Note: the PDK is modified. The flow below ran on IHP SG13G2 with a modified .lib file, in which the cells' delays, pin capacitances and power were randomly rescaled. The results are therefore not those of the original IHP SG13G2. The other PDK files (.lef, .gds, wire RC) are unchanged.

===== src/rtl/octet_align_ctrl.sv =====
// Octet alignment sequencer for one JESD204B lane.
// Finds the index from /R/, verifies and tracks it with /A/.
module octet_align_ctrl #(
    parameter int PARALLEL_OCTETS = 4,
    parameter int DATA_WIDTH      = 32,
    parameter int LOCK_COUNT      = 4,
    parameter int ERR_THRESH      = 3,
    parameter int TIMEOUT_CYCLES  = 1024
) (
    input  logic                       clk_i,
    input  logic                       rst_i,
    input  logic                       enable_i,
    input  logic [DATA_WIDTH-1:0]      raw_data_i,
    input  logic [PARALLEL_OCTETS-1:0] raw_char_is_k28_i,
    output logic [2:0]                 octet_align_idx_o,
    output logic                       locked_o,
    output logic                       align_err_o,
    output logic [1:0]                 state_o,
    output logic [7:0]                 relock_cnt_o
);

    localparam int PW = $clog2(PARALLEL_OCTETS);
    localparam int MW = $clog2(LOCK_COUNT + 1);
    localparam int EW = $clog2(ERR_THRESH + 1);
    localparam int TW = $clog2(TIMEOUT_CYCLES + 1);

    localparam logic [MW-1:0] MATCH_LAST = MW'(LOCK_COUNT - 1);
    localparam logic [EW-1:0] ERR_LAST   = EW'(ERR_THRESH - 1);
    localparam logic [TW-1:0] TMO_LAST   = TW'(TIMEOUT_CYCLES - 1);

    typedef enum logic [1:0] {
        S_IDLE   = 2'd0,
        S_SEARCH = 2'd1,
        S_VERIFY = 2'd2,
        S_LOCKED = 2'd3
    } state_t;

    state_t        state_q, state_d;
    logic [2:0]    idx_q, idx_d;
    logic [MW-1:0] match_q, match_d;
    logic [TW-1:0] tmo_q, tmo_d;
    logic [EW-1:0] err_q, err_d;
    logic [7:0]    relock_q, relock_d;
    logic          aerr_q, aerr_d;
    logic          locked_q, locked_d;

    logic          r_hit, a_hit;
    logic [PW-1:0] r_pos, a_pos;
    logic [PW-1:0] exp_pos;
    logic          a_good, a_bad;

    // Lowest-index /R/ and /A/ in the raw word (descending scan, last hit wins)
    always_comb begin
        r_hit = 1'b0;
        a_hit = 1'b0;
        r_pos = '0;
        a_pos = '0;
        for (int i = PARALLEL_OCTETS - 1; i >= 0; i--) begin
            if (raw_char_is_k28_i[i] && raw_data_i[i*8+:8] == 8'h1C) begin
                r_hit = 1'b1;
                r_pos = PW'(i);
            end
            if (raw_char_is_k28_i[i] && raw_data_i[i*8+:8] == 8'h7C) begin
                a_hit = 1'b1;
                a_pos = PW'(i);
            end
        end
    end

    // /A/ must land one octet before the /R/ position (mod lane width)
    assign exp_pos = idx_q[PW-1:0] + {PW{1'b1}};
    assign a_good  = a_hit && (a_pos == exp_pos);
    assign a_bad   = a_hit && (a_pos != exp_pos);

    // Next-state, counters and error pulse
    always_comb begin
        state_d  = state_q;
        idx_d    = idx_q;
        match_d  = match_q;
        tmo_d    = tmo_q;
        err_d    = err_q;
        relock_d = relock_q;
        aerr_d   = 1'b0;
        if (!enable_i) begin
            state_d = S_IDLE;
            match_d = '0;
            tmo_d   = '0;
            err_d   = '0;
        end else begin
            unique case (state_q)
                S_IDLE: begin
                    state_d = S_SEARCH;
                    match_d = '0;
                    tmo_d   = '0;
                    err_d   = '0;
                end
                S_SEARCH: begin
                    if (r_hit) begin
                        idx_d   = 3'(r_pos);
                        state_d = S_VERIFY;
                        match_d = '0;
                        tmo_d   = '0;
                    end
                end
                S_VERIFY: begin
                    if (tmo_q != TMO_LAST) begin
                        tmo_d = tmo_q + 1'b1;
                    end
                    if (a_good) begin
                        if (match_q == MATCH_LAST) begin
                            state_d = S_LOCKED;
                            err_d   = '0;
                        end else begin
                            match_d = match_q + 1'b1;
                        end
                    end else if (a_bad) begin
                        aerr_d  = 1'b1;
                        state_d = S_SEARCH;
                    end else if (tmo_q == TMO_LAST) begin
                        state_d = S_SEARCH;
                    end
                end
                S_LOCKED: begin
                    if (a_good) begin
                        err_d = '0;
                    end else if (a_bad) begin
                        aerr_d = 1'b1;
                        if (err_q == ERR_LAST) begin
                            state_d = S_SEARCH;
                            err_d   = '0;
                            if (relock_q != 8'hFF) begin
                                relock_d = relock_q + 8'd1;
                            end
                        end else begin
                            err_d = err_q + 1'b1;
                        end
                    end
                end
                default: state_d = S_IDLE;
            endcase
        end
        locked_d = (state_d == S_LOCKED);
    end

    // State and output registers
    always_ff @(posedge clk_i) begin
        if (rst_i) begin
            state_q  <= S_IDLE;
            idx_q    <= '0;
            match_q  <= '0;
            tmo_q    <= '0;
            err_q    <= '0;
            relock_q <= '0;
            aerr_q   <= 1'b0;
            locked_q <= 1'b0;
        end else begin
            state_q  <= state_d;
            idx_q    <= idx_d;
            match_q  <= match_d;
            tmo_q    <= tmo_d;
            err_q    <= err_d;
            relock_q <= relock_d;
            aerr_q   <= aerr_d;
            locked_q <= locked_d;
        end
    end

    assign octet_align_idx_o = idx_q;
    assign locked_o          = locked_q;
    assign align_err_o       = aerr_q;
    assign state_o           = state_q;
    assign relock_cnt_o      = relock_q;

endmodule


===== config.mk =====
export PLATFORM = ihp-sg13g2
export DESIGN_NAME = octet_align_ctrl
export DESIGN_NICKNAME = d
export VERILOG_FILES = /design/src/rtl/octet_align_ctrl.sv
export SDC_FILE = /design/constraint.sdc
export NUM_CORES = 1
export LEC_CHECK = 0
export BUFFER_PORTS_ARGS = -buffer_cell sg13g2_buf_4
export CAP_MARGIN = 30
export CORE_ASPECT_RATIO = 1.1
export CORE_MARGIN = 20
export CORE_UTILIZATION = 59
export DETAILED_ROUTE_END_ITERATION = 6
export LIB_FILES = /design/modified/sg13g2_stdcell_typ_1p20V_25C.lib
export PLACE_DENSITY = 0.9
export SLEW_MARGIN = 20
export SYNTH_ARGS = -nofsm -noshare
export SYNTH_HDL_FRONTEND = slang
export SYNTH_SLANG_ARGS = --single-unit

===== constraint.sdc =====
create_clock -name clk_i -period 1.7 [get_ports clk_i]
set_input_delay 0.34 -clock clk_i [delete_from_list [all_inputs] [get_ports clk_i]]
set_output_delay 0.34 -clock clk_i [all_outputs]
set_load 0.01 [all_outputs]

===== ihp-sg13g2_excerpts/config.mk =====
# Some lines of ihp-sg13g2/config.mk
# A value set with ?= is a default, which the design's own settings replace.
export DONT_USE_CELLS += \
sg13g2_lgcp_1 \
sg13g2_sighold \
sg13g2_slgcp_1 \
sg13g2_dfrbp_2
export CORE_MARGIN ?= 17.5
export PLACE_DENSITY ?= 0.65
export MIN_ROUTING_LAYER    ?= Metal2
export MAX_ROUTING_LAYER    ?= Metal5

===== ihp-sg13g2_excerpts/tech.lef =====
# Some lines of ihp-sg13g2/lef/sg13g2_tech.lef
LAYER Metal1
  TYPE ROUTING ;
  DIRECTION HORIZONTAL ;
  PITCH 0.42 ;
  WIDTH 0.16 ;
END Metal1
LAYER Metal2
  TYPE ROUTING ;
  DIRECTION VERTICAL ;
  PITCH 0.48 ;
  WIDTH 0.20 ;
END Metal2
LAYER Metal3
  TYPE ROUTING ;
  DIRECTION HORIZONTAL ;
  PITCH 0.42 ;
  WIDTH 0.20 ;
END Metal3
LAYER Metal4
  TYPE ROUTING ;
  DIRECTION VERTICAL ;
  PITCH 0.48 ;
  WIDTH 0.20 ;
END Metal4
LAYER Metal5
  TYPE ROUTING ;
  DIRECTION HORIZONTAL ;
  PITCH 0.42 ;
  WIDTH 0.20 ;
END Metal5
# Some lines of ihp-sg13g2/lef/sg13g2_stdcell.lef
SITE CoreSite
  CLASS CORE ;
  SIZE 0.48 BY 3.78 ;
END CoreSite

===== ihp-sg13g2_excerpts/setRC.tcl =====
# Some lines of ihp-sg13g2/setRC.tcl
# kohm/um and pF/um, for estimates until the routed wires are extracted.
set_layer_rc -layer Metal2 -resistance 2.53519E-03 -capacitance 1.69121E-04
set_layer_rc -layer Metal3 -resistance 1.54329E-03 -capacitance 1.82832E-04
set_layer_rc -layer Metal4 -resistance 6.31424E-04 -capacitance 1.66454E-04
set_layer_rc -layer Metal5 -resistance 6.84051E-04 -capacitance 8.57431E-05
set_wire_rc -signal -resistance 2.07259E-03 -capacitance 1.73072E-04
set_wire_rc -clock -resistance 2.48603E-03 -capacitance 1.44812E-04

===== ihp-sg13g2_excerpts/modified/cells.lib =====
/* Modified .lib (not the original IHP SG13G2 values) */
/* Excerpt of the modified library that the flow read. Cells: for some kinds of gate, the type with
   the most total area after synthesis of the first run. It also covers part of the worst setup path
   after layout of the first run. Delay tables are given for some arcs of that path, cut to the rows
   and columns near its slews and loads. Of an arc's conditions, only those that set its delay on
   the path are kept. The other tables are samples, cut to their first index points. Everything else
   is left out. */
/* /design/modified/sg13g2_stdcell_typ_1p20V_25C.lib (modified) */
library (sg13g2_stdcell_typ_1p20V_25C) {
  delay_model : table_lookup;
  capacitive_load_unit (1,pf);
  leakage_power_unit : "1pW";
  time_unit : "1ns";
  voltage_unit : "1V";
  input_threshold_pct_fall : 50;
  input_threshold_pct_rise : 50;
  nom_voltage : 1.2;
  output_threshold_pct_fall : 50;
  output_threshold_pct_rise : 50;
  slew_lower_threshold_pct_fall : 20;
  slew_lower_threshold_pct_rise : 20;
  slew_upper_threshold_pct_fall : 80;
  slew_upper_threshold_pct_rise : 80;
  power_lut_template (POWER_7x7ds1) {
    variable_1 : input_transition_time;
    variable_2 : total_output_net_capacitance;
  }
  lu_table_template (TIMING_DELAY_7x7ds1) {
    variable_1 : input_net_transition;
    variable_2 : total_output_net_capacitance;
  }
  power_lut_template (passive_POWER_7x1ds1) {
    variable_1 : input_transition_time;
  }
  cell (sg13g2_a21oi_1) {
    area : 9.072;
    cell_leakage_power : 295.351;
    pin (Y) {
      direction : "output";
      function : "!((A1*A2)+B1)";
      internal_power () {
        related_pin : "B1";
        rise_power (POWER_7x7ds1) {
          index_1 ("0.0186, 0.0966");
          index_2 ("0.001, 0.0234, 0.039");
          values ( \
            "0.00209454, 0.00251245, 0.00247389", \
            "0.00203902, 0.00228001, 0.00232487" \
          );
        }
      }
    }
    pin (A1) {
      direction : "input";
      capacitance : 0.00367698;
    }
    pin (A2) {
      direction : "input";
      capacitance : 0.00372038;
    }
    pin (B1) {
      direction : "input";
      capacitance : 0.00351151;
    }
  }
  cell (sg13g2_a221oi_1) {
    area : 14.5152;
    pin (Y) {
      direction : "output";
      function : "!((A1*A2)+(B1*B2)+C1)";
      timing () {
        related_pin : "A2";
        timing_sense : negative_unate;
        timing_type : combinational;
        when : "(A1 * B1 * !B2 * !C1)";
        cell_rise (TIMING_DELAY_7x7ds1) {
          index_1 ("0.0186, 0.0966");
          index_2 ("0.001, 0.0234, 0.039");
          values ( \
            "0.0569381, 0.152774, 0.218644", \
            "0.0714662, 0.167905, 0.233875" \
          );
        }
      }
    }
    pin (A1) {
      direction : "input";
      capacitance : 0.00361919;
    }
    pin (A2) {
      direction : "input";
      capacitance : 0.00366301;
    }
    pin (B1) {
      direction : "input";
      capacitance : 0.00356793;
    }
    pin (B2) {
      direction : "input";
      capacitance : 0.00368512;
    }
    pin (C1) {
      direction : "input";
      capacitance : 0.0034842;
    }
  }
  cell (sg13g2_and3_1) {
    area : 12.7008;
    cell_leakage_power : 313.857;
    pin (X) {
      direction : "output";
      function : "(A*B*C)";
      timing () {
        related_pin : "A";
        timing_sense : positive_unate;
        timing_type : combinational;
        cell_rise (TIMING_DELAY_7x7ds1) {
          index_1 ("0.0186, 0.0966");
          index_2 ("0.001, 0.0234");
          values ( \
            "0.0449502, 0.082754", \
            "0.06085, 0.098909" \
          );
        }
      }
    }
    pin (A) {
      direction : "input";
      capacitance : 0.00296679;
    }
    pin (B) {
      direction : "input";
      capacitance : 0.00294186;
    }
    pin (C) {
      direction : "input";
      capacitance : 0.0029513;
    }
  }
  cell (sg13g2_buf_1) {
    area : 7.2576;
    cell_leakage_power : 265.864;
    pin (X) {
      direction : "output";
      function : "A";
    }
    pin (A) {
      direction : "input";
      capacitance : 0.00212759;
    }
  }
  cell (sg13g2_buf_4) {
    area : 14.5152;
    pin (X) {
      direction : "output";
      function : "A";
      timing () {
        related_pin : "A";
        timing_sense : positive_unate;
        timing_type : combinational;
        cell_fall (TIMING_DELAY_7x7ds1) {
          index_1 ("0.0186, 0.0966");
          index_2 ("0.001, 0.0936, 0.156");
          values ( \
            "0.0455846, 0.0924516, 0.118303", \
            "0.0728869, 0.12049, 0.146456" \
          );
        }
      }
    }
    pin (A) {
      direction : "input";
      capacitance : 0.00348002;
    }
  }
  cell (sg13g2_dfrbpq_1) {
    area : 48.9888;
    cell_leakage_power : 959.77;
    pin (Q) {
      direction : "output";
      function : "IQ";
      timing () {
        related_pin : "CLK";
        timing_sense : non_unate;
        timing_type : rising_edge;
        cell_rise (TIMING_DELAY_7x7ds1) {
          index_1 ("0.0186, 0.0966, 0.174");
          index_2 ("0.001, 0.0234, 0.039");
          values ( \
            "0.118797, 0.168383, 0.201303", \
            "0.147351, 0.197374, 0.230382", \
            "0.16686, 0.21679, 0.24979" \
          );
        }
      }
    }
    pin (CLK) {
      direction : "input";
      capacitance : 0.00368367;
      internal_power () {
        rise_power (passive_POWER_7x1ds1) {
          index_1 ("0.0186, 0.0966, 0.174");
          values ( \
            "0.0111573, 0.0107671, 0.0107938" \
          );
        }
      }
    }
    pin (D) {
      direction : "input";
      capacitance : 0.00188809;
    }
    pin (RESET_B) {
      direction : "input";
      capacitance : 0.00676526;
    }
    ff (IQ,IQN) {
      clear : "RESET_B'";
      clocked_on : "CLK";
      next_state : "D";
    }
  }
  cell (sg13g2_inv_1) {
    area : 5.4432;
    cell_leakage_power : 103.325;
    pin (Y) {
      direction : "output";
      function : "!(A)";
      timing () {
        related_pin : "A";
        timing_sense : negative_unate;
        timing_type : combinational;
        cell_rise (TIMING_DELAY_7x7ds1) {
          index_1 ("0.0186, 0.0966, 0.174");
          index_2 ("0.001, 0.0234");
          values ( \
            "0.010488, 0.0432974", \
            "0.020315, 0.0649633", \
            "0.0252242, 0.0821253" \
          );
        }
      }
    }
    pin (A) {
      direction : "input";
      capacitance : 0.0028101;
    }
  }
  cell (sg13g2_mux2_1) {
    area : 18.144;
    cell_leakage_power : 426.166;
    pin (X) {
      direction : "output";
      function : "(!S*A0)+(S*A1)";
      timing () {
        related_pin : "S";
        timing_sense : negative_unate;
        timing_type : combinational;
        when : "(A0 * !A1)";
        cell_fall (TIMING_DELAY_7x7ds1) {
          index_1 ("0.0186, 0.0966, 0.174");
          index_2 ("0.001, 0.0234, 0.039");
          values ( \
            "0.11643, 0.171935, 0.202281", \
            "0.144473, 0.199917, 0.230367", \
            "0.162343, 0.217689, 0.248263" \
          );
        }
      }
    }
    pin (A0) {
      direction : "input";
      capacitance : 0.00258591;
    }
    pin (A1) {
      direction : "input";
      capacitance : 0.00268269;
    }
    pin (S) {
      direction : "input";
      capacitance : 0.00469679;
    }
  }
  cell (sg13g2_nand2_1) {
    area : 7.2576;
    cell_leakage_power : 133.243;
    pin (Y) {
      direction : "output";
      function : "!(A*B)";
      timing () {
        related_pin : "B";
        timing_sense : negative_unate;
        timing_type : combinational;
        cell_fall (TIMING_DELAY_7x7ds1) {
          index_1 ("0.0966, 0.174");
          index_2 ("0.001, 0.0234, 0.039");
          values ( \
            "0.0352197, 0.0973854, 0.135422", \
            "0.043643, 0.115852, 0.155761" \
          );
        }
      }
    }
    pin (A) {
      direction : "input";
      capacitance : 0.0031168;
    }
    pin (B) {
      direction : "input";
      capacitance : 0.00321637;
    }
  }
  cell (sg13g2_nor2_1) {
    area : 7.2576;
    cell_leakage_power : 195.699;
    pin (Y) {
      direction : "output";
      function : "!(A+B)";
      internal_power () {
        related_pin : "B";
        rise_power (POWER_7x7ds1) {
          index_1 ("0.0186, 0.0966");
          index_2 ("0.001, 0.0234, 0.039");
          values ( \
            "0.00208262, 0.00247215, 0.00247449", \
            "0.00200484, 0.002236, 0.00226911" \
          );
        }
      }
    }
    pin (A) {
      direction : "input";
      capacitance : 0.0040441;
    }
    pin (B) {
      direction : "input";
      capacitance : 0.00388235;
    }
  }
  cell (sg13g2_nor4_2) {
    area : 21.7728;
    pin (Y) {
      direction : "output";
      function : "!(A+B+C+D)";
      timing () {
        related_pin : "C";
        timing_sense : negative_unate;
        timing_type : combinational;
        cell_rise (TIMING_DELAY_7x7ds1) {
          index_1 ("0.0186, 0.0966");
          index_2 ("0.001, 0.0468");
          values ( \
            "0.0805108, 0.322525", \
            "0.101345, 0.345514" \
          );
        }
      }
    }
    pin (A) {
      direction : "input";
      capacitance : 0.00765931;
    }
    pin (B) {
      direction : "input";
      capacitance : 0.00760382;
    }
    pin (C) {
      direction : "input";
      capacitance : 0.00754384;
    }
    pin (D) {
      direction : "input";
      capacitance : 0.00736018;
    }
  }
  cell (sg13g2_o21ai_1) {
    area : 9.072;
    cell_leakage_power : 235.55;
    pin (Y) {
      direction : "output";
      function : "!((A1+A2)*B1)";
      timing () {
        related_pin : "A1";
        timing_sense : negative_unate;
        timing_type : combinational;
        cell_rise (TIMING_DELAY_7x7ds1) {
          index_1 ("0.0186, 0.0966");
          index_2 ("0.001, 0.0234");
          values ( \
            "0.0481259, 0.161011", \
            "0.0686508, 0.184343" \
          );
        }
      }
    }
    pin (A1) {
      direction : "input";
      capacitance : 0.00313554;
    }
    pin (A2) {
      direction : "input";
      capacitance : 0.00310676;
    }
    pin (B1) {
      direction : "input";
      capacitance : 0.00298496;
    }
  }
  cell (sg13g2_or2_1) {
    area : 9.072;
    cell_leakage_power : 153.959;
    pin (X) {
      direction : "output";
      function : "(A+B)";
      timing () {
        related_pin : "A";
        timing_sense : positive_unate;
        timing_type : combinational;
        cell_rise (TIMING_DELAY_7x7ds1) {
          index_1 ("0.0966, 0.174");
          index_2 ("0.001, 0.0234");
          values ( \
            "0.0579888, 0.0992174", \
            "0.0728481, 0.114616" \
          );
        }
      }
    }
    pin (A) {
      direction : "input";
      capacitance : 0.00232062;
    }
    pin (B) {
      direction : "input";
      capacitance : 0.00215929;
    }
  }
  cell (sg13g2_tiehi) {
    area : 7.2576;
    cell_leakage_power : 148.649;
    pin (L_HI) {
      direction : "output";
      function : "1";
    }
  }
  cell (sg13g2_xnor2_1) {
    area : 14.5152;
    cell_leakage_power : 428.487;
    pin (Y) {
      direction : "output";
      function : "!(A^B)";
      timing () {
        related_pin : "A";
        timing_sense : non_unate;
        timing_type : combinational;
        cell_rise (TIMING_DELAY_7x7ds1) {
          index_1 ("0.0186, 0.0966");
          index_2 ("0.001, 0.0234, 0.039");
          values ( \
            "0.0478686, 0.164045, 0.243185", \
            "0.0721053, 0.192353, 0.271814" \
          );
        }
      }
    }
    pin (A) {
      direction : "input";
      capacitance : 0.0059591;
    }
    pin (B) {
      direction : "input";
      capacitance : 0.00539361;
    }
  }
}

The following results are with the modified .lib, not the original.
# Word level (Yosys, flattened, before mapping)
# Cells that the tools add are included.
[classes]
add_sub_neg = 5
n_eq_ne = 25
mux = 40
bitwise = 3
n_reduce_logical = 21
[op_table]
columns = ["operator", "n"]
rows = [
  ["2-bit 2-to-1 mux", 22],
  ["11-bit one-hot mux with 3 select lines", 1],
  ["8-bit by 5-bit equality test with 1-bit output, second input constant", 4],
  ["8-bit by 7-bit equality test with 1-bit output, second input constant", 4],
  ["11-bit 2-to-1 mux", 2],
  ["11-bit by 1-bit adder with 11-bit output, second input constant", 1],
  ["11-bit by 10-bit equality test with 1-bit output, second input constant", 1],
  ["11-bit by 10-bit != test with 1-bit output, second input constant", 1],
  ["1-bit logical AND", 10],
  ["2-bit != test, second input constant", 5],
  ["1-bit 2-to-1 mux", 9],
  ["3-bit 2-to-1 mux", 3],
  ["3-bit one-hot mux with 3 select lines", 1],
  ["8-bit by 1-bit adder with 8-bit output, second input constant", 1],
  ["2-bit equality test, second input constant", 4],
  ["8-bit != test, second input constant", 1],
  ["2-bit one-hot mux with 4 select lines", 1],
  ["4-bit AND reduction", 2],
  ["2-bit one-hot mux with 3 select lines", 1],
  ["3-bit AND reduction", 2],
  ["6-bit AND reduction", 1],
  ["3-bit nonzero test", 2],
  ["2-bit OR reduction", 2],
  ["4-bit OR reduction", 1],
  ["other kinds (10)", 12],
]
[word_totals]
regBits = 30
in_bits = 39
output_inout_bits = 15
elab_cells = 102

# Logic depth before layout (Yosys ltp)
# Gate-level depths: netlist of the first run.
[depth]
depth_word = 13
ltp_mapped = 8
depth_no_buf = 7

# Worst setup path before layout of the first run
# No wires, ideal clock.
[synth_path]
path_type = "input to register"
from = "input port raw_data_i[8]"
to = "register relock_q[3] (netlist: relock_cnt_o[3])"
arrival_time_ns = 1.153
required_time_ns = 1.609
slack_ns = 0.456
path_stages = 7
path_buffers = 0
cell_sequence = "nand3b_1 -> nor4_2 -> mux2_1 -> a221oi_1 -> nand3_1 -> nor3_2 -> mux2_1"
[synth_via]
elab_chain_len = 8
word_cells_on_any_way = 12
cone_classes = "3 x eq/ne; 4 x mux; 1 x bitwise; 4 x reduce/logical"
[synth_lines]
columns = ["element", "line_no", "rtl"]
rows = [
  ["start, declared", "13", "input logic [DATA_WIDTH-1:0] raw_data_i,"],
  ["8-bit by 7-bit equality test with 1-bit output *", "63", "if (raw_char_is_k28_i[i] && raw_data_i[i*8+:8] == 8'h7C) begin"],
  ["1-bit logical AND *", "63", ""],
  ["2-bit 2-to-1 mux (2 in a row)", "63", ""],
  ["2-bit equality test", "72", "assign a_good = a_hit && (a_pos == exp_pos);"],
  ["1-bit logical AND", "72", ""],
  ["1-bit NOT (no line)", "n/a", ""],
  ["6-bit AND reduction (no line) *", "n/a", ""],
  ["end signal, assigned", "162", "relock_q <= relock_d;"],
  ["end, declared", "43", "logic [7:0] relock_q, relock_d;"],
]
# Mark *: on every way between the ends. The rest lies on a longest branch, timed or not.
# A chain may end at the register's enable or synchronous reset.

# Final worst setup path of the first run
[layout_path]
from = "input port raw_data_i[8]"
to = "register err_q[1]"
[layout_via]
elab_chain_len = 8
word_cells_on_any_way = 15
cone_classes = "5 x eq/ne; 6 x mux; 4 x reduce/logical"
[layout_lines]
columns = ["element", "line_no", "rtl"]
rows = [
  ["8-bit by 7-bit equality test with 1-bit output *", "63", ""],
  ["1-bit logical AND *", "63", ""],
  ["2-bit 2-to-1 mux (2 in a row)", "63", ""],
  ["2-bit equality test or 2-bit != test (tied branches)", "72, 73", ""],
  ["1-bit logical AND (on tied branches)", "72, 73", ""],
  ["3-bit != test (no line) (tied with other cells)", "n/a", ""],
  ["4-bit AND reduction (no line) or 2-bit one-hot mux with 3 select lines (tied branches)", "n/a", ""],
  ["end signal, assigned", "161", "err_q <= err_d;"],
  ["end, declared", "42", "logic [EW-1:0] err_q, err_d;"],
]
# Marked as above.

# Cells and area after synthesis of the first run, for the excerpt's cell types
[synth_cells_by_type]
columns = ["cell", "n", "total_area_um2"]
rows = [
  ["dfrbpq_1", 30, 1469.7],
  ["a21oi_1", 19, 172.4],
  ["nor2_1", 22, 159.7],
  ["nand2_1", 21, 152.4],
  ["o21ai_1", 16, 145.2],
  ["a221oi_1", 6, 87.1],
  ["or2_1", 9, 81.6],
  ["and3_1", 6, 76.2],
  ["inv_1", 14, 76.2],
  ["mux2_1", 4, 72.6],
  ["buf_1", 7, 50.8],
  ["nor4_2", 2, 43.5],
  ["xnor2_1", 2, 29.0],
  ["tiehi", 1, 7.3],
  ["types not in the excerpt (18)", 91, 958.0],
  ["all cells", 250, 3581.6],
]

# Slew, load and delay along the final worst setup path of the first run
# Extracted parasitics: loads include the wires, and delays are computed at the effective capacitance, not at the whole load.
[layout_path_start]
path_type = "input to register"
input_arrival_ns = 0.3400
[layout_path_arcs]
columns = ["cell", "pins", "edges", "input_wire_delay_ns", "input_slew_ns", "output_load_pF", "arc_delay_ns", "t_out_ns"]
rows = [
  ["buf_4", "A to X", "fall to fall", 0.0001, 0.0002, 0.0029, 0.0401, 0.3802],
  ["nand3b_1", "A_N to Y", "fall to fall", 0.0000, 0.0125, 0.0127, 0.0860, 0.4661],
  ["nor4_2", "C to Y", "fall to rise", 0.0001, 0.0746, 0.0155, 0.1727, 0.6390],
  ["mux2_1", "S to X", "rise to fall", 0.0002, 0.1640, 0.0051, 0.1702, 0.8093],
  ["a221oi_1", "A2 to Y", "fall to rise", 0.0000, 0.0338, 0.0168, 0.1274, 0.9367],
  ["buf_1", "A to X", "rise to rise", 0.0003, 0.1279, 0.0448, 0.1586, 1.0956],
  ["nand2_1", "B to Y", "rise to fall", 0.0002, 0.1369, 0.0169, 0.0873, 1.1831],
  ["nor3_1", "A to Y", "fall to rise", 0.0002, 0.0692, 0.0084, 0.1406, 1.3239],
  ["or2_1", "A to X", "rise to rise", 0.0001, 0.1246, 0.0040, 0.0688, 1.3929],
]
[layout_path_end]
arrival_time_ns = 1.3929
required_time_ns = 1.7703
slack_ns = 0.3774

The following results are with the modified .lib, not the original.
==> flow_metrics.py, run 1 <==
metrics = {
    "status": {
        "outcome": "completed",
    },
    "critical_path": {
        "path_max_fanout": 8,
        "cp-start-kind": "input port",
        "rr_startpoint": "octet_align_idx_o[0]",
        "startpoint": "raw_data_i[8]",
        "ff2ff_setup_slack_ns": 0.67,
        "end_kind": "flip-flop",
        "required_ns": 1.77,
        "cp.arrival_ns": 1.39,
        "criticalPathCategory": "input port to flip-flop",
    },
    "sta": {
        "drv_fanout": 0,
        "worstMarginPinSlew_ns": 0.352,
        "min_period_over_period_pct": 77.8,
        "finClkSkew_ns": 0.00480,
        "max_freq_ghz": 0.756,
        "min_period_ns": 1.32,
        "hold-worst-slack_ns": 0.199,
        "rsz0062_at_grt": "no",
        "finalSetupTns_ns": 0,
        "final_max_slew_viol_count": 0,
        "maxSlewHeadroom_pct": 85.9,
        "setup_viol": 0,
        "hold_violations": 0,
    },
    "global_route": {
        "grt_max_degree": 9,
        "grt_pass1_wl_mm": 12.2,
        "gr-usage-all-layers_pct": 8.19,
        "overflow": 0,
        "grt_antenna_before_repair": 0,
        "grt_pass1_vias": 1950,
    },
    "floorplan": {
        "taps": 0,
        "ioPinCount": 54,
        "coreArea_um2": 5590,
        "rows": 20,
        "die_y_um": 122,
        "die_width_um": 114,
        "dieArea_um2": 13900,
        "initial_core_util_pct": 64.1,
    },
    "synth": {
        "synth_cell_types": 32,
        "synth_ff_type": "dfrbpq_1",
        "ys_warn_count": 1,
        "syn_area_um2": 3580,
        "ys_ff_latch": 30,
        "ys_seq_area_share_pct": 41.0,
        "synthCells": 250,
        "avgSynthCellArea_um2": 14.3,
    },
    "final_layout": {
        "drive_gt1_share_pct": 19.8,
        "antennaDiodeCount": 0,
        "layout_commonest_cell": "buf_4",
        "final_cell_mix": "63 x buf_4, 30 x dfrbpq_1, 30 x tiehi, 22 x nor2_1, 21 x nand2_1",
        "area_delta_synth_final_pct": 31.8,
        "fin_area_um2": 4720,
        "layout.nets": 383,
    },
    "cts": {
        "cts_max_level": 3,
        "ctsResizeCount": 0,
        "cts_buffers": 9,
        "clock-sinks": 30,
        "postCtsSetupBuffers": 0,
        "hold_buffers": 0,
        "root_buffer": "buf_4",
        "clk_latency_ns": 0.15,
        "cts_tree": "built",
        "cts_buffer_depth": 2,
        "clk_pin_slew_ns": 0.03,
    },
    "detailed_routing": {
        "wl_per_cell_um": 22.6,
        "route.detailed.drc": 0,
        "viasPerCell": 5.88,
        "drtIter0Drc": 144,
        "drt-total-wl_mm": 7.77,
        "num_vias": 2024,
        "detail-route-antenna-nets": 0,
        "dr.pass1.iters": 4,
    },
    "pwr": {
        "leakage_nw": 194,
        "ir_drop_mv": 2.32,
        "p_per_area_nw_per_um2": 300,
    },
    "worst_hold_path": {
        "hold_class": "flip-flop to flip-flop",
        "timing.hold.worst.start": "tmo_q[10]",
    },
    "placement": {
        "hpwlAfterDp_mm": 6.46,
        "port_buffers": 52,
        "placed_area_um2": 4560,
        "globalplace.congestion": 0.547,
    },
    "job": {
        "max_cap_violations": 0,
    },
}
metrics by stage:
stage / worst slack [ns] / total power, mW / cells / utilization [%]
after floorplan: 0.456 / 1.02 / 279 / -
after global placement: 0.276 / 1.06 / 333 / 81.6
after detailed placement: 0.237 / 1.07 / 333 / 81.6
after CTS: 0.401 / 1.42 / 344 / 84.4
after global routing: 0.312 / 1.46 / 344 / 84.4
final: 0.377 / 1.42 / 344 / 84.4
kinds of logic (layout without fill, tap and decap cells):
group / after synthesis / count (layout) / share of synthesized area (%)
flops: 30 / 30 / 41.0
simple gates: 144 / 144 / 38.9
other cells: 2 / 31 / 0.405
compound gates: 45 / 45 / 12.7
buf+inv: 22 / 87 / 3.80
xor+xnor: 3 / 3 / 1.22
mux: 4 / 4 / 2.03
worst max-delay path, cell delays in order:
cell	delay (ns)
buf_4	0.04
nand3b_1	0.09
nor4_2	0.17
mux2_1	0.17
a221oi_1	0.13
buf_1	0.16
nand2_1	0.09
nor3_1	0.14
or2_1	0.07
metal layers:
metal   GRT usage [%]  wire length [um]  up-vias
Metal1              -                 -     1067
Metal4          0.176               338        0
Metal5              0                 0        -
Metal2           23.9              4650      894
Metal3           10.5              2790       63
Yosys cell counts, types with 7 or more instances:
| library cell | instances | area, um2 |
|---|---|---|
| or2_1 | 9 | 81.6 |
| nor4_1 | 11 | 120 |
| nand2b_1 | 14 | 127 |
| nand3b_1 | 8 | 102 |
| dfrbpq_1 | 30 | 1470 |
| nand3_1 | 10 | 90.7 |
| o21ai_1 | 16 | 145 |
| and2_1 | 7 | 63.5 |
| nor2_1 | 22 | 160 |
| buf_1 | 7 | 50.8 |
| a21oi_1 | 19 | 172 |
| nor3_1 | 11 | 99.8 |
| nand2_1 | 21 | 152 |
| inv_1 | 14 | 76.2 |
sequential cells by signal (all words and copies together), names as in the netlist:
name	count
align_err_o	1
err_q	2
locked_o	1
match_q	3
octet_align_idx_o	2
relock_cnt_o	8
state_o	2
tmo_q	11
path summary, 6_finish.rpt:
path / end / cells after the start
min: tmo_q[10] / 2
max: err_q[1] / 9
max reg2reg: match_q[0] / 8
min reg2reg: tmo_q[10] / 2
report_power, final:
group | internal [mW] | switching [mW]
clock network | 0.156 | 0.201
registers | 0.967 | 0.000423
logic | 0.0396 | 0.0517
total | 1.16 | 0.253
final cells by class:
| class | instances | area, um2 |
|---|---|---|
| Multi-Input combinational cell | 196 | 1960 |
| Sequential cell | 30 | 1470 |
| Fill cell | 212 | 869 |
| Timing Repair Buffer | 62 | 827 |
| Tie cell | 31 | 225 |
| Clock buffer | 11 | 160 |
| Inverter | 14 | 76.2 |
Power figures use the tool's default switching activity.
==> run 2: changes to the inputs <==
--- a/config.mk
+++ b/config.mk
@@ -9,10 +9,10 @@
 export CAP_MARGIN = 30
 export CORE_ASPECT_RATIO = 1.1
 export CORE_MARGIN = 20
-export CORE_UTILIZATION = 59
+export CORE_UTILIZATION = 49
 export DETAILED_ROUTE_END_ITERATION = 6
 export LIB_FILES = /design/modified/sg13g2_stdcell_typ_1p20V_25C.lib
-export PLACE_DENSITY = 0.9
+export PLACE_DENSITY = 0.8
 export SLEW_MARGIN = 20
 export SYNTH_ARGS = -nofsm -noshare
 export SYNTH_HDL_FRONTEND = slang
==> constraint.sdc (replaced) <==
create_clock -name clk_i -period 1.2 [get_ports clk_i]
set_input_delay 0.24 -clock clk_i [delete_from_list [all_inputs] [get_ports clk_i]]
set_output_delay 0.24 -clock clk_i [all_outputs]
set_load 0.01 [all_outputs]
The following results are with the modified .lib, not the original.
==> flow_metrics.py, run 2 (synthesis results as in run 1) <==
metrics = {
    "sta": {
        "maxSlewHeadroom_pct": 87.4,
        "rsz0062_at_grt": "no",
        "setup_viol": 0,
        "final_max_slew_viol_count": 0,
        "finalSetupTns_ns": 0,
        "drv_fanout": 0,
        "min_period_over_period_pct": 89.4,
        "hold-worst-slack_ns": 0.190,
        "min_period_ns": 1.07,
        "finClkSkew_ns": 0.00518,
        "hold_violations": 0,
        "worstMarginPinSlew_ns": 0.315,
        "max_freq_ghz": 0.932,
    },
    "cts": {
        "cts_buffers": 9,
        "cts_tree": "built",
        "clock-sinks": 30,
        "clk_pin_slew_ns": 0.03,
        "clk_latency_ns": 0.15,
        "root_buffer": "buf_4",
        "cts_max_level": 3,
        "cts_buffer_depth": 2,
        "ctsResizeCount": 0,
        "postCtsSetupBuffers": 0,
        "hold_buffers": 0,
    },
    "critical_path": {
        "cp.arrival_ns": 1.14,
        "end_kind": "flip-flop",
        "worstSetupEndpoint": "err_q[1]",
        "r2r-end": "match_q[0]",
        "startpoint": "raw_data_i[8]",
        "cp-start-kind": "input port",
        "ff2ff_setup_slack_ns": 0.22,
        "criticalPathCategory": "input port to flip-flop",
        "reg2reg_depth": 8,
        "path_max_fanout": 8,
        "required_ns": 1.27,
        "rr_startpoint": "octet_align_idx_o[0]",
    },
    "final_layout": {
        "final_cell_mix": "63 x buf_4, 30 x dfrbpq_1, 30 x tiehi, 23 x buf_1, 22 x nor2_1",
        "largest_reg_flops": 11,
        "area_delta_synth_final_pct": 34.9,
        "drive_gt1_share_pct": 19.5,
        "fin_area_um2": 4830,
        "layout_commonest_cell": "buf_4",
        "top_register": "tmo_q",
        "layout.nets": 398,
        "antennaDiodeCount": 0,
    },
    "global_route": {
        "overflow": 0,
        "grt_max_degree": 9,
        "gr-usage-all-layers_pct": 6.99,
        "grt_pass1_vias": 2028,
        "grt_antenna_before_repair": 0,
        "grt_pass1_wl_mm": 12.4,
    },
    "detailed_routing": {
        "wl_per_cell_um": 21.1,
        "drtIter0Drc": 85,
        "viasPerCell": 5.61,
        "drt-total-wl_mm": 7.57,
        "num_vias": 2013,
        "route.detailed.drc": 0,
        "detail-route-antenna-nets": 0,
        "dr.pass1.iters": 4,
    },
    "placement": {
        "hpwlAfterDp_mm": 6.34,
        "placed_area_um2": 4670,
        "globalplace.congestion": 0.560,
        "port_buffers": 52,
    },
    "floorplan": {
        "coreArea_um2": 7050,
        "rows": 23,
        "dieArea_um2": 15800,
        "taps": 0,
        "die_y_um": 130,
        "initial_core_util_pct": 50.8,
        "die_width_um": 122,
        "ioPinCount": 54,
    },
    "pwr": {
        "finalPower_mw": 1.99,
        "clkPwrFrac_pct": 24.6,
        "p_per_area_nw_per_um2": 412,
        "leakage_nw": 384,
        "comb_power_share_pct": 6.6,
        "p_seq_share_pct": 68.8,
        "switching_share_pct": 17.2,
        "p_switching_mw": 0.342,
        "p_int_mw": 1.65,
        "ir_drop_mv": 3.50,
    },
    "job": {
        "max_cap_violations": 0,
    },
    "status": {
        "outcome": "completed",
    },
    "worst_hold_path": {
        "hold_class": "flip-flop to flip-flop",
    },
}
[run 2: changes by cell type in the layout (fill, tap and decap cells not counted)]
| cell | delta |
|---|---|
| buf_1 | +13 |
| buf_2 | +2 |
[run 2: layout make-up]
class                   instances  area, um2
clock buffers                  11        160
fillers                       386       2220
inverters                      14       76.2
multi-input cells             196       1960
flip-flops and latches         30       1470
tie cells                      31        225
repair buffers                 77        940
[run 2: how the worst min path moves through the flow]
stage | from | endpoint | slack, ns | cells after the start
after floorplan | match_q[2] | match_q[2] | 0.18 | 2
after global placement | match_q[2] | match_q[2] | 0.19 | 2
after detailed placement | match_q[2] | match_q[2] | 0.19 | 2
after CTS | rst_i | relock_cnt_o[1] | 0.19 | 2
after global routing | rst_i | relock_cnt_o[1] | 0.18 | 2
final | match_q[2] | match_q[2] | 0.19 | 2
[run 2: per-layer routing]
metal | vias to the layer above | GRT usage, % | wire length [um]
Metal5 | - | 0 | 0
Metal4 | 0 | 0 | 124
Metal3 | 29 | 10.0 | 3030
Metal2 | 884 | 18.8 | 4420
Metal1 | 1100 | - | -
[run 2: power by group through the flow]
stage          clock [mW]  sequential [mW]  combinational (mW)
2_1_floorplan           0             1.38              0.0616
3_3_place_gp            0             1.38               0.125
3_5_place_dp            0             1.38               0.129
4_1_cts             0.505             1.37               0.129
5_1_grt             0.550             1.37               0.145
6_report            0.489             1.37               0.131
[run 2: per-stage QoR]
step | setup slack [ns] | cells | utilization, %
4_1_cts | 0.129 | 359 | 68.5
3_5_place_dp | -0.0327 | 348 | 66.2
3_3_place_gp | -0.00393 | 348 | 66.2
5_1_grt | 0.0538 | 359 | 68.5
6_report | 0.127 | 359 | 68.5
2_1_floorplan | 0.0555 | 279 | -
[run 2: critical path, cell delays in order]
cell and delay [ns]:
buf_4 0.04, nand3b_1 0.09, nor4_2 0.14, mux2_1 0.16, a221oi_1 0.10, buf_2 0.11, o21ai_1 0.08, nor4_1 0.13
or2_1 0.06
==> run 3: changes to the inputs <==
--- a/config.mk
+++ b/config.mk
@@ -5,14 +5,15 @@
 export SDC_FILE = /design/constraint.sdc
 export NUM_CORES = 1
 export LEC_CHECK = 0
+export ABC_AREA = 1
 export BUFFER_PORTS_ARGS = -buffer_cell sg13g2_buf_4
 export CAP_MARGIN = 30
 export CORE_ASPECT_RATIO = 1.1
 export CORE_MARGIN = 20
-export CORE_UTILIZATION = 49
+export CORE_UTILIZATION = 50
 export DETAILED_ROUTE_END_ITERATION = 6
 export LIB_FILES = /design/modified/sg13g2_stdcell_typ_1p20V_25C.lib
-export PLACE_DENSITY = 0.8
+export PLACE_DENSITY = 0.81
 export SLEW_MARGIN = 20
 export SYNTH_ARGS = -nofsm -noshare
 export SYNTH_HDL_FRONTEND = slang
The following results are with the modified .lib, not the original.
==> flow_metrics.py, run 3 <==
metrics = {
    "status": {
        "outcome": "completed",
    },
    "detailed_routing": {
        "viasPerCell": 4.86,
        "dr.pass1.iters": 4,
        "route.detailed.drc": 0,
        "wl_per_cell_um": 17.2,
        "detail-route-antenna-nets": 0,
        "num_vias": 2047,
        "drtIter0Drc": 98,
        "drt-total-wl_mm": 7.25,
    },
    "final_layout": {
        "area_delta_synth_final_pct": 29.6,
        "final_cell_mix": "89 x nand2_1, 70 x inv_1, 63 x buf_4, 38 x a21oi_1",
        "layout_commonest_cell": "nand2_1",
        "layout.nets": 460,
        "drive_gt1_share_pct": 22.6,
        "largest_reg_flops": 11,
        "antennaDiodeCount": 0,
        "top_register": "tmo_q",
    },
    "floorplan": {
        "ioPinCount": 54,
        "rows": 23,
        "taps": 0,
        "initial_core_util_pct": 53.2,
        "dieArea_um2": 16300,
        "coreArea_um2": 7220,
        "die_width_um": 124,
        "die_y_um": 132,
    },
    "global_route": {
        "grt_pass1_wl_mm": 11.9,
        "gr-usage-all-layers_pct": 6.53,
        "grt_max_degree": 9,
        "grt_pass1_vias": 1972,
        "grt_antenna_before_repair": 0,
        "overflow": 0,
    },
    "synth": {
        "synth.area.top_cells": "dfrbpq_1 38%, nand2_1 17%, inv_1 9.9%",
        "synth_cell_types": 26,
        "synth_ff_type": "dfrbpq_1",
        "ys_warn_count": 1,
        "ys_ff_latch": 30,
        "avgSynthCellArea_um2": 11.7,
        "synth_most_common_cell": "nand2_1",
        "post-synth-top-area-cell": "dfrbpq_1",
        "synthCells": 327,
        "synth.top_cell.area_share_pct": 38.3,
        "syn_area_um2": 3840,
        "ys_top_cells_by_count": "89 x nand2_1, 70 x inv_1, 38 x a21oi_1",
        "ys_seq_area_share_pct": 38.3,
    },
    "sta": {
        "rsz0062_at_grt": "no",
        "min_period_over_period_pct": 80.1,
        "finClkSkew_ns": 0.00575,
        "maxSlewHeadroom_pct": 94.0,
        "max_freq_ghz": 1.04,
        "hold_violations": 0,
        "final_max_slew_viol_count": 0,
        "layout_setup_ws_ns": 0.238,
        "finalSetupTns_ns": 0,
        "drv_fanout": 0,
        "min_period_ns": 0.962,
        "setup_viol": 0,
        "worstMarginPinSlew_ns": 0.150,
    },
    "cts": {
        "ctsResizeCount": 0,
        "clock-sinks": 30,
        "postCtsSetupBuffers": 0,
        "cts_max_level": 3,
        "cts_buffers": 9,
        "hold_buffers": 0,
        "clk_pin_slew_ns": 0.03,
        "cts_tree": "built",
        "cts_buffer_depth": 2,
        "root_buffer": "buf_4",
        "clk_latency_ns": 0.15,
    },
    "critical_path": {
        "path_max_fanout": 8,
        "cp.buffers_inverters": 8,
        "cp_top_family": "simple AND/OR/NAND/NOR gates",
        "criticalPathCategory": "flip-flop to flip-flop",
        "cp-start-kind": "flip-flop",
        "cp_slowest_cell": "dfrbpq_1",
        "cp.arrival_ns": 1.02,
        "critical-path-max-stage-delay_ns": 0.17,
        "worstPathCellList": "nand2_2 -> inv_2 -> nand2_2 -> inv_2 -> nand2_2 -> inv_2 -> nand2_2 -> inv_2 -> nand2_2 -> inv_2 -> nand3_1 -> inv_1 -> nand4_1 -> nand2_1 -> a21oi_2 -> inv_4 -> buf_1 -> nand2_1 -> a21oi_1",
        "end_kind": "flip-flop",
        "required_ns": 1.26,
    },
    "job": {
        "max_cap_violations": 0,
    },
    "placement": {
        "port_buffers": 52,
        "globalplace.congestion": 0.511,
        "post-place-ws_ns": 0.216,
        "hpwlAfterDp_mm": 6.16,
    },
    "pwr": {
        "leakage_nw": 386,
        "finalPower_mw": 1.99,
        "p_per_area_nw_per_um2": 400,
        "ir_drop_mv": 8.69,
    },
    "worst_hold_path": {
        "hold_class": "flip-flop to flip-flop",
    },
}
==> run 3: cell count changes after synthesis, sizes merged, moves of 8 or more <==
cell and delta:
a21oi +21, inv +68, nand2 +81, nand3 +11, nor2 -14, nor3 -11
nor4 -13, o21ai -8, or2 -11
==> run 3: metal layers <==
metal | vias to the layer above | global-route usage [%] | part of all wire, % | routed length (um)
Metal5 | - | 0 | 0 | 0
Metal4 | 0 | 0.0289 | 1.8 | 129
Metal3 | 31 | 8.98 | 37 | 2660
Metal2 | 839 | 18.3 | 62 | 4460
Metal1 | 1177 | - | - | -
==> run 3: worst reg2reg max path, delay by kind of cell (launching register included) <==
| family | cells | stage delay, ns |
|---|---|---|
| flip-flops | 1 | 0.17 |
| AO/OA/AOI/OAI | 2 | 0.07 |
| buffers and inverters | 8 | 0.26 |
| AND/OR/NAND/NOR | 9 | 0.37 |
==> run 3: where the power goes <==
| part | switching, mW | internal [mW] |
|---|---|---|
| logic | 0.0671 | 0.0534 |
| clock network | 0.277 | 0.221 |
| registers | 0.00266 | 1.37 |
==> run 3: logic make-up (layout without fill, tap and decap cells) <==
logic type | after synthesis | count (layout) | synth area share, %
simple gates | 157 | 157 | 35.0
buf+inv | 86 | 151 | 13.2
compound gates | 48 | 48 | 11.6
flops | 30 | 30 | 38.3
xor+xnor | 4 | 4 | 1.51
other cells | 2 | 31 | 0.378
==> run 3: path summary, 6_finish.rpt <==
path	startpoint	end	slack (ns)	cells past startpoint
min reg2reg	tmo_q[10]	tmo_q[10]	0.19	2
max reg2reg	tmo_q[0]	tmo_q[7]	0.24	19
max	tmo_q[0]	tmo_q[7]	0.24	19
min	tmo_q[10]	tmo_q[10]	0.19	2
==> run 3: final cells by class <==
type	count	area, um2
Fill cell	392	2240
Multi-Input combinational cell	209	1850
Sequential cell	30	1470
Timing Repair Buffer	58	798
Inverter	82	475
Tie cell	31	225
Clock buffer	11	160
==> run 3: metrics by stage <==
stage                     util (%)  area (um2)  std cells  hold WS (ns)
after detailed placement      66.7        4820        410         0.185
after global placement        66.7        4820        410         0.183
after global routing          68.9        4980        421         0.181
after floorplan                  -        4050        356         0.177
after CTS                     68.9        4980        421         0.187
final                         68.9        4980        421         0.191
